$ cat src/rtl/teng_block_lock.sv
// 64b/66b block lock for one 10GBASE-R lane: sync-header lock FSM, gearbox slip and header statistics.
// Optional high-BER monitor is built when TENG_BLOCK_LOCK_HI_BER_EN is defined.
module teng_block_lock #(
    parameter int P_SH_WINDOW    = 64,
    parameter int P_SH_INVLD_MAX = 16,
    parameter int P_SLIP_WAIT    = 16,
    parameter int P_BER_WINDOW   = 40283
) (
    input  logic        rx_user_clk_i,
    input  logic        rx_fsm_reset_done_i,
    input  logic [1:0]  head_i,
    input  logic        head_valid_i,
    input  logic        cnt_clr_i,
    output logic        slip_o,
    output logic        block_lock_o,
    output logic        hi_ber_o,
    output logic        link_ok_o,
    output logic [15:0] invld_cnt_o
);

    typedef enum logic [1:0] {
        HUNT      = 2'd0,
        SLIP_WAIT = 2'd1,
        LOCKED    = 2'd2
    } state_t;

    localparam logic [6:0] SH_WIN  = 7'(P_SH_WINDOW);
    localparam logic [4:0] INV_MAX = 5'(P_SH_INVLD_MAX);
    localparam logic [7:0] SLIP_LD = 8'(P_SLIP_WAIT);

    state_t     state, state_nxt;
    logic [6:0] sh_cnt, sh_cnt_nxt, sh_cnt_inc;
    logic [4:0] sh_invld_cnt, sh_invld_cnt_nxt, sh_invld_inc;
    logic [7:0] slip_timer, slip_timer_nxt;
    logic       slip_nxt, lock_nxt;
    logic       hdr_ok, hdr_bad;

    function automatic logic [15:0] sat_inc16(input logic [15:0] v);
        return (v == 16'hFFFF) ? v : v + 16'd1;
    endfunction

    assign hdr_ok       = head_valid_i & (head_i[1] ^ head_i[0]);
    assign hdr_bad      = head_valid_i & ~(head_i[1] ^ head_i[0]);
    assign sh_cnt_inc   = sh_cnt + 7'd1;
    assign sh_invld_inc = sh_invld_cnt + {4'd0, hdr_bad};

    always_ff @(posedge rx_user_clk_i or negedge rx_fsm_reset_done_i) begin
        if (!rx_fsm_reset_done_i) begin
            state        <= HUNT;
            sh_cnt       <= '0;
            sh_invld_cnt <= '0;
            slip_timer   <= '0;
            slip_o       <= 1'b0;
            block_lock_o <= 1'b0;
        end else begin
            state        <= state_nxt;
            sh_cnt       <= sh_cnt_nxt;
            sh_invld_cnt <= sh_invld_cnt_nxt;
            slip_timer   <= slip_timer_nxt;
            slip_o       <= slip_nxt;
            block_lock_o <= lock_nxt;
        end
    end

    always_comb begin
        state_nxt        = state;
        sh_cnt_nxt       = sh_cnt;
        sh_invld_cnt_nxt = sh_invld_cnt;
        slip_timer_nxt   = slip_timer;
        case (state)
            HUNT: begin
                if (hdr_bad) begin
                    state_nxt        = SLIP_WAIT;
                    sh_cnt_nxt       = '0;
                    sh_invld_cnt_nxt = '0;
                    slip_timer_nxt   = SLIP_LD;
                end else if (hdr_ok) begin
                    if (sh_cnt_inc == SH_WIN) begin
                        state_nxt        = LOCKED;
                        sh_cnt_nxt       = '0;
                        sh_invld_cnt_nxt = '0;
                    end else begin
                        sh_cnt_nxt = sh_cnt_inc;
                    end
                end
            end
            // Gearbox settles after a slip; headers are not looked at here.
            SLIP_WAIT: begin
                if (slip_timer == 8'd0) state_nxt = HUNT;
                else                    slip_timer_nxt = slip_timer - 8'd1;
            end
            LOCKED: begin
                if (head_valid_i) begin
                    if (sh_invld_inc == INV_MAX) begin
                        state_nxt        = SLIP_WAIT;
                        sh_cnt_nxt       = '0;
                        sh_invld_cnt_nxt = '0;
                        slip_timer_nxt   = SLIP_LD;
                    end else if (sh_cnt_inc == SH_WIN) begin
                        sh_cnt_nxt       = '0;
                        sh_invld_cnt_nxt = '0;
                    end else begin
                        sh_cnt_nxt       = sh_cnt_inc;
                        sh_invld_cnt_nxt = sh_invld_inc;
                    end
                end
            end
            default: state_nxt = HUNT;
        endcase
    end

    always_comb begin
        slip_nxt = (state != SLIP_WAIT) && (state_nxt == SLIP_WAIT);
        lock_nxt = (state_nxt == LOCKED);
    end

    always_ff @(posedge rx_user_clk_i or negedge rx_fsm_reset_done_i) begin
        if (!rx_fsm_reset_done_i)              invld_cnt_o <= '0;
        else if (cnt_clr_i)                    invld_cnt_o <= '0;
        else if ((state == LOCKED) && hdr_bad) invld_cnt_o <= sat_inc16(invld_cnt_o);
    end

`ifdef TENG_BLOCK_LOCK_HI_BER_EN
    localparam int BER_TW = $clog2(P_BER_WINDOW);

    logic [BER_TW-1:0] ber_timer;
    logic [4:0]        ber_cnt;
    logic              ber_wrap;

    function automatic logic [4:0] sat_inc_ber(input logic [4:0] v, input logic inc);
        return (v == 5'd16) ? v : v + {4'd0, inc};
    endfunction

    assign ber_wrap = (ber_timer == BER_TW'(P_BER_WINDOW - 1));

    // hi_ber is only re-evaluated while locked; an unlocked link keeps the last verdict.
    always_ff @(posedge rx_user_clk_i or negedge rx_fsm_reset_done_i) begin
        if (!rx_fsm_reset_done_i) begin
            ber_timer <= '0;
            ber_cnt   <= '0;
            hi_ber_o  <= 1'b0;
        end else begin
            ber_timer <= ber_wrap ? '0 : ber_timer + 1'b1;
            if (!block_lock_o) begin
                ber_cnt <= '0;
            end else if (ber_wrap) begin
                ber_cnt  <= '0;
                hi_ber_o <= (ber_cnt == 5'd16);
            end else begin
                ber_cnt <= sat_inc_ber(ber_cnt, hdr_bad);
                if (ber_cnt == 5'd16) hi_ber_o <= 1'b1;
            end
        end
    end
`else
    assign hi_ber_o = 1'b0;
`endif

    always_ff @(posedge rx_user_clk_i or negedge rx_fsm_reset_done_i) begin
        if (!rx_fsm_reset_done_i) link_ok_o <= 1'b0;
        else                      link_ok_o <= block_lock_o & ~hi_ber_o;
    end

endmodule
$ cat config.mk
export PLATFORM = asap7
export DESIGN_NAME = teng_block_lock
export DESIGN_NICKNAME = d
export VERILOG_FILES = /design/src/rtl/teng_block_lock.sv
export SDC_FILE = /design/constraint.sdc
export NUM_CORES = 1
export LEC_CHECK = 0
export BUFFER_PORTS_ARGS = -buffer_cell BUFx2_ASAP7_75t_R
export CORE_UTILIZATION = 53
export CORNER = BC
export DETAILED_ROUTE_END_ITERATION = 8
export PLACE_DENSITY = 0.82
export SYNTH_ARGS = -nofsm -noshare
export SYNTH_HDL_FRONTEND = slang
export SYNTH_SLANG_ARGS = --single-unit
$ cat constraint.sdc
# times in ps, capacitances in fF
create_clock -name rx_user_clk_i -period 220 [get_ports rx_user_clk_i]
set_input_delay 66 -clock rx_user_clk_i [delete_from_list [all_inputs] [get_ports rx_user_clk_i]]
set_output_delay 66 -clock rx_user_clk_i [all_outputs]
set_load 1 [all_outputs]
==> flow_summary.ini, run 1 <==
[outcome]
status = completed

[synth]
syn_inst = 244
ys_warn_count = 1
synth_area_leaders = DFFASRHQNx1 (44%), AND3x1 (5.3%), INVx1 (5.2%)
syn_area_per_cell_sq_um = 0.141
syn_area_sq_um = 34.4
yosysTopAreaCell = DFFASRHQNx1
synth-seq-area-share = 0.440
ys_seq_elements = 40
synth_cell_types = 37
synth_ff_type = DFFASRHQNx1
synth-async-reset-ratio = 1.00
synth_top_area_share = 0.440

[finish]
drive_gt1_frac = 0.317
area_growth_pct = 21.4
final_common_cell = INVx1
fin_util = 0.668
layout.nets = 339
n_antenna_cell = 0
mostFrequentLayoutCells = INVx1 (41), DFFASRHQNx1 (40), TIEHIx1 (40)

[timing]
relSlewSlack = 0.593
worst_pin_slew_ps = 130
finalCriticalPeriod_ps = 208
hold_violations = 0
slew_violations = 0
fmax_mhz = 4800
setup_violations = 0
final.setup.tns_ps = 0
skew_ps = 3.65
rsz0062_at_grt = no
post-route-period-util = 0.946

[drt]
wl_m4_um = 54
vias = 2575
m2_length_um = 218
route.m3.wl_um = 316
first_iter_violations = 50
avgViaCountPerCell = 6.57
ant_nets = 0
drc = 0
dr.pass1.iters = 4
detail_route.wl_per_cell_um = 1.56
dr.max_layer_used = M5
wirelength_um = 612

[place]
port_buffers = 24
dp_hpwl_um = 479
place.gp.congestion = 0.560

[worst_setup_path]
crit_required_ps = 246
worstPathMaxFanout = 4
worstReg2RegStart = invld_cnt_o[4]$_DFFE_PN0P_
worstSetupPathType = reg -> reg
cp_data_arrival_time_ps = 234
cp-end-kind = flip-flop
startpoint = invld_cnt_o[4]$_DFFE_PN0P_
critPathLaunchType = flip-flop

[power]
leakagePower_uw = 0.0211
power_density_mw_per_mm2 = 16900
ir_drop_mv = 4.29

[clock_network]
hold_buffers = 0
cts_resized = 0
postCtsSetupRepairBufs = 0
clk_pin_slew_ps = 26
cts_tree = done
clockBufferDepth = 2
cts_htree_levels = 2
clock_latency_ps = 39
root_buffer = BUFx2
cts.sinks = 40
numCtsBuffers = 5

[floorplan]
core_sq_um = 62.6
die_width_um = 10.1
ioPinCount = 26
die-area_sq_um = 101
die_h_um = 10.1
fp-row-count = 29
initial_core_util = 0.550

[grt]
grt_first_pass_wirelength_um = 1010
grt_pass1_vias = 2374
overflow = 0
grt_max_degree = 41
gr-usage-all-layers = 0.0779

[flow_run]
cap_viol_max_count = 0

[min_path]
min_path_type = reg -> reg
min_from = slip_timer[7]$_DFFE_PN0P_
==> sequential cells by signal (all words and copies together), names as in the netlist <==
| name | count |
|---|---|
| block_lock_o | 1 |
| link_ok_o | 1 |
| invld_cnt_o | 16 |
| slip_timer | 8 |
| sh_invld_cnt | 5 |
| sh_cnt | 7 |
| state | 1 |
| slip_o | 1 |
==> routing by layer <==
layer | GRT usage | vias to the layer above
M7 | 0 | -
M2 | 0.166 | 1414
M4 | 0.0187 | 26
M5 | 0.0321 | 0
M3 | 0.163 | 155
M6 | 0 | 0
M1 | - | 980
==> Yosys cell counts (2+ instances only) <==
cell	instances
AND3x1	21
OA211x2	5
XNOR2x2	5
DFFASRHQNx1	40
OR4x1	8
AO221x2	3
BUFx6f	2
INVx1	41
OR5x1	4
AND2x2	15
OAI21x1	8
AO31x2	6
AOI211x1	2
NOR3x1	2
OA21x2	4
AO21x1	16
OR2x2	5
AND5x1	2
AOI21x1	2
AND4x1	4
NOR2x1	9
BUFx2	2
AOI22x1	2
AO32x2	3
NAND2x1	11
OR3x1	11
==> critical path, cell delays in order, from the launching register on <==
cell and delay (ps):
DFFASRHQNx1 47, OR5x1 45, OR4x1 35, OR4x1 38, OAI21x1 11, OA211x2 20
==> worst paths after layout <==
kind / endpoint / slack [ps] / depth (start not counted)
setup / recovery: invld_cnt_o[12]$_DFFE_PN0P_ / 12 / 5
setup reg to reg: invld_cnt_o[12]$_DFFE_PN0P_ / 12 / 5
hold / removal: slip_timer[7]$_DFFE_PN0P_ / 38 / 1
max in group asynchronous: slip_timer[1]$_DFFE_PN0P_ / 146 / 1
hold reg to reg: slip_timer[7]$_DFFE_PN0P_ / 38 / 1
min in group asynchronous: invld_cnt_o[7]$_DFFE_PN0P_ / 45 / 1
==> cell families (layout without fill, tap and decap cells) <==
group	after synthesis	count (layout)	synth area share
xor+xnor	7	7	0.0330
other cells	2	41	0.00254
flops	40	40	0.440
simple gates	93	93	0.251
buf+inv	48	99	0.0724
compound gates	54	54	0.200
==> final cells by class <==
| cell class | count | area [sq um] |
|---|---|---|
| Tap cell | 58 | 1.69 |
| Sequential cell | 40 | 15.2 |
| Timing Repair Buffer | 49 | 3.94 |
| Inverter | 42 | 1.85 |
| Clock buffer | 8 | 0.685 |
| Fill cell | 319 | 20.8 |
| Tie cell | 41 | 1.79 |
| Multi-Input combinational cell | 154 | 16.7 |
==> through the flow <==
step	instances	total power [uW]	instance area [sq um]	setup slack, ps	hold slack [ps]
2_1_floorplan	283	508	36.1	7.79	35.4
3_3_place_gp	384	560	41.1	-11.0	37.4
3_5_place_dp	384	563	41.1	-12.4	38.0
4_1_cts	392	707	41.8	12.0	37.5
5_1_grt	392	731	41.8	6.06	38.8
6_report	392	707	41.8	11.8	37.5
==> where the power goes <==
group | switching (uW) | total [uW] | internal, uW
Combinational | 160 | 306 | 145
Sequential | 27.7 | 252 | 225
Clock | 85.8 | 148 | 62.6
Power figures use the tool's default switching activity.
==> inputs of run 2 (changes only) <==
--- a/config.mk
+++ b/config.mk
@@ -6,10 +6,10 @@
 export NUM_CORES = 1
 export LEC_CHECK = 0
 export BUFFER_PORTS_ARGS = -buffer_cell BUFx2_ASAP7_75t_R
-export CORE_UTILIZATION = 53
+export CORE_UTILIZATION = 29
 export CORNER = BC
 export DETAILED_ROUTE_END_ITERATION = 8
-export PLACE_DENSITY = 0.82
+export PLACE_DENSITY_LB_ADDON = 0.25
 export SYNTH_ARGS = -nofsm -noshare
 export SYNTH_HDL_FRONTEND = slang
 export SYNTH_SLANG_ARGS = --single-unit
==> flow_summary.ini, run 2 (synthesized netlist as in run 1, its figures left out) <==
[worst_setup_path]
r2r_cells = 5
rr_endpoint = invld_cnt_o[12]$_DFFE_PN0P_
worstSetupPathType = reg -> out
rrSetupSlack_ps = 14
cp-end-kind = primary output
worstPathMaxFanout = 5
crit_required_ps = 154
critPathLaunchType = flip-flop
worstReg2RegStart = invld_cnt_o[4]$_DFFE_PN0P_
cp_data_arrival_time_ps = 146

[floorplan]
core_sq_um = 117
initial_core_util = 0.294
fp-row-count = 40
die_width_um = 12.9
ioPinCount = 26
die-area_sq_um = 166
die_h_um = 12.9

[grt]
grt_pass1_vias = 2429
gr-usage-all-layers = 0.0516
overflow = 0
grt_max_degree = 26
grt_first_pass_wirelength_um = 1120

[power]
p_sw_frac = 0.379
power_frac_seq = 0.332
power_density_mw_per_mm2 = 17500
totalPowerFinal_uw = 762
intPower_uw = 474
power_frac_comb = 0.422
leakagePower_uw = 0.0222
ir_drop_mv = 6.21
clockPowerShare = 0.246
p_switching_uw = 289

[finish]
drive_gt1_frac = 0.331
n_antenna_cell = 0
largest_reg_flops = 16
mostFrequentLayoutCells = INVx1 (41), DFFASRHQNx1 (40), TIEHIx1 (40)
reg_top3 = invld_cnt_o: 16 flops, slip_timer: 8 flops, sh_cnt: 7 flops
final_common_cell = INVx1
largest-register = invld_cnt_o
layout.nets = 346
fin_util = 0.371
stdcell_count = 421
area_growth_pct = 26.2
nFillCells = 579

[drt]
first_iter_violations = 27
vias = 2511
wirelength_um = 658
ant_nets = 0
avgViaCountPerCell = 5.96
detail_route.wl_per_cell_um = 1.56
drc = 0
dr.pass1.iters = 2

[timing]
relSlewSlack = 0.740
fin_ws_ps = 8.15
setup_violations = 0
fin_hold_ws_ps = 34.1
finalCriticalPeriod_ps = 212
fmax_mhz = 4720
worst_pin_slew_ps = 83.3
hold_violations = 0
post-route-period-util = 0.963
skew_ps = 2.50
rsz0062_at_grt = no
slew_violations = 0

[min_path]
min_path_type = in -> async

[clock_network]
clk_pin_slew_ps = 18
cts.sinks = 40
numCtsBuffers = 5
root_buffer = BUFx4
clock_latency_ps = 43
cts_htree_levels = 2
postCtsSetupRepairBufs = 0
cts_resized = 0
cts_tree = done
hold_buffers = 0
clockBufferDepth = 2

[place]
dp.cells = 411
pre_cts_slack_ps = -6.18
place.gp.congestion = 0.520
dp_hpwl_um = 503
port_buffers = 24

[outcome]
status = completed

[flow_run]
cap_viol_max_count = 0
-- run 2: cell types whose count changed in the layout (fill, tap and decap cells not counted) --
cell	delta
BUFx4	+5
BUFx3	+4
BUFx2	-6
BUFx8	-1
BUFx12	+1
BUFx6f	+3
INVx3	+1
-- run 2: worst max path at each step --
stage | start | endpoint | depth (start not counted)
detailed placement | head_i[0] | slip_timer[5]$_DFFE_PN0P_ | 6
global route | block_lock_o$_DFF_PN0_ | block_lock_o | 3
floorplan | slip_timer[0]$_DFFE_PN0P_ | slip_timer[1]$_DFFE_PN0P_ | 6
finish | block_lock_o$_DFF_PN0_ | block_lock_o | 3
global placement | head_i[0] | slip_timer[5]$_DFFE_PN0P_ | 6
CTS | block_lock_o$_DFF_PN0_ | block_lock_o | 3
-- run 2: area by class of cell --
| type | instances | area (sq um) | area share |
|---|---|---|---|
| multi-input combinational | 154 | 16.7 | 0.384 |
| sequential | 40 | 15.2 | 0.349 |
| timing repair buffer | 56 | 4.72 | 0.109 |
| tap | 80 | 2.33 | 0.0537 |
| inverter | 42 | 1.85 | 0.0426 |
| tie | 41 | 1.79 | 0.0413 |
| clock buffer | 7 | 0.816 | 0.0188 |
| clock inverter | 1 | 0.0729 | 0.00168 |
-- run 2: worst max-delay path, cell delays in order (launching register included) --
cell and delay, ps:
DFFASRHQNx1 56, INVx1 15, BUFx3 18, BUFx2 14
-- run 2: metrics by stage --
step                cell area [sq um]  setup TNS (ps)
floorplan                        36.1               0
global placement                 42.4           -17.8
detailed placement               42.4           -29.7
CTS                              43.3               0
global route                     43.4               0
finish                           43.4               0
-- run 2: power groups by stage --
| stage | registers [uW] | logic (uW) | clock network (uW) |
|---|---|---|---|
| global placement | 259 | 319 | 0 |
| detailed placement | 258 | 320 | 0 |
| CTS | 253 | 320 | 190 |
| floorplan | 264 | 244 | 0 |
| finish | 253 | 321 | 187 |
| global route | 256 | 336 | 198 |
-- run 2: metal layers --
| layer | up-vias | wire [um] | global-route usage |
|---|---|---|---|
| M5 | 0 | 13 | 0.0132 |
| M3 | 88 | 325 | 0.104 |
| M1 | 993 | - | - |
| M2 | 1413 | 272 | 0.117 |
| M7 | - | 0 | 0 |
| M4 | 17 | 46 | 0.0183 |
| M6 | 0 | 0 | 0 |
==> inputs of run 3 (changes only) <==
==> constraint.sdc (replaced) <==
# times in ps, capacitances in fF
create_clock -name rx_user_clk_i -period 207 [get_ports rx_user_clk_i]
set_input_delay 62.1 -clock rx_user_clk_i [delete_from_list [all_inputs] [get_ports rx_user_clk_i]]
set_output_delay 62.1 -clock rx_user_clk_i [all_outputs]
set_load 1 [all_outputs]
==> flow_summary.ini, run 3 (synthesized netlist as in run 1, its figures left out) <==
[worst_setup_path]
worstPathMaxFanout = 4
worstSetupPathType = reg -> reg
critPathLaunchType = flip-flop
crit_required_ps = 236
cp-end-kind = flip-flop
r2r_cells = 5
cp_data_arrival_time_ps = 230

[timing]
hold_violations = 0
final.setup.tns_ps = 0
post-route-period-util = 0.966
fin_ws_ps = 6.98
worst_pin_slew_ps = 79.0
skew_ps = 2.65
slew_violations = 0
relSlewSlack = 0.753
rsz0062_at_grt = no
finalCriticalPeriod_ps = 200
setup_violations = 0
fmax_mhz = 5000

[finish]
final_common_cell = INVx1
nFillCells = 595
drive_gt1_frac = 0.341
area_growth_pct = 27.2
reg_top3 = invld_cnt_o: 16 flops, slip_timer: 8 flops, sh_cnt: 7 flops
design_area_sq_um = 43.8
largest_reg_flops = 16
largest-register = invld_cnt_o
n_antenna_cell = 0
mostFrequentLayoutCells = INVx1 (41), DFFASRHQNx1 (40), TIEHIx1 (40)
layout.nets = 352

[drt]
dr.pass1.iters = 3
detail_route.wl_per_cell_um = 1.51
wl_m4_um = 55
route.m3.wl_um = 310
avgViaCountPerCell = 5.91
wirelength_um = 644
drc = 0
vias = 2519
first_iter_violations = 52
ant_nets = 0
m2_length_um = 268

[min_path]
min_path_type = in -> async

[floorplan]
ioPinCount = 26
initial_core_util = 0.294
die-area_sq_um = 166
fp-row-count = 40
die_width_um = 12.9
core_sq_um = 117
die_h_um = 12.9

[place]
place_area_sq_um = 42.9
pre_cts_slack_ps = -14.5
port_buffers = 24
place.gp.congestion = 0.557
dp_hpwl_um = 499

[power]
power_density_mw_per_mm2 = 18500
ir_drop_mv = 9.66
leakagePower_uw = 0.0228
totalPowerFinal_uw = 809

[clock_network]
cts_htree_levels = 2
cts_tree = done
clockBufferDepth = 2
clk_pin_slew_ps = 18
cts_resized = 0
postCtsSetupRepairBufs = 0
clock_latency_ps = 43
numCtsBuffers = 5
hold_buffers = 0
root_buffer = BUFx4
cts.sinks = 40

[grt]
grt_max_degree = 24
grt_first_pass_wirelength_um = 1060
gr-usage-all-layers = 0.0487
overflow = 0
grt_pass1_vias = 2337

[flow_run]
cap_viol_max_count = 0

[outcome]
status = completed
-- run 3: where the power goes --
part	switching, uW	total (uW)	internal, uW
sequential	26.3	266	240
combinational	179	353	174
clock	97.1	191	93.5
-- run 3: cell type report --
| type | instances | area, sq um | area share |
|---|---|---|---|
| repair buffers | 62 | 5.13 | 0.117 |
| well taps | 80 | 2.33 | 0.0533 |
| multi-input cells | 154 | 16.7 | 0.381 |
| clock buffers | 6 | 0.744 | 0.0170 |
| tie cells | 41 | 1.79 | 0.0409 |
| clock inverters | 1 | 0.0875 | 0.00200 |
| flip-flops and latches | 40 | 15.2 | 0.346 |
| inverters | 42 | 1.85 | 0.0423 |
-- run 3: worst max-delay path, stage by stage, from the launching register on --
cell	delay [ps]
DFFASRHQNx1	45
OR5x1	42
OR4x1	33
OR4x1	35
OAI21x1	11
OA211x2	20
-- run 3: path summary, 6_finish.rpt --
path / slack [ps] / endpoint / startpoint
max: 7 / invld_cnt_o[12]$_DFFE_PN0P_ / invld_cnt_o[0]$_DFFE_PN0P_
min: 30 / slip_timer[2]$_DFFE_PN0P_ / rx_fsm_reset_done_i
max reg2reg: 7 / invld_cnt_o[12]$_DFFE_PN0P_ / invld_cnt_o[0]$_DFFE_PN0P_
min reg2reg: 38 / slip_timer[7]$_DFFE_PN0P_ / slip_timer[7]$_DFFE_PN0P_
max in group asynchronous: 125 / invld_cnt_o[11]$_DFFE_PN0P_ / rx_fsm_reset_done_i
min in group rx_user_clk_i: 38 / slip_timer[7]$_DFFE_PN0P_ / slip_timer[7]$_DFFE_PN0P_
-- run 3: layer usage --
layer,up-vias,track usage,share of wire
M5,0,0.0109,0.017
M3,103,0.0948,0.48
M1,1004,-,-
M4,16,0.0209,0.085
M7,-,0,0
M6,0,0,0
M2,1396,0.113,0.42
-- run 3: per-stage QoR --
stage | std cells | hold slack, ps | utilization
after floorplan | 283 | 35.4 | -
after global placement | 418 | 37.9 | 0.366
after detailed placement | 418 | 37.8 | 0.366
after CTS | 425 | 29.8 | 0.373
after global routing | 426 | 30.4 | 0.374
final | 426 | 29.7 | 0.374
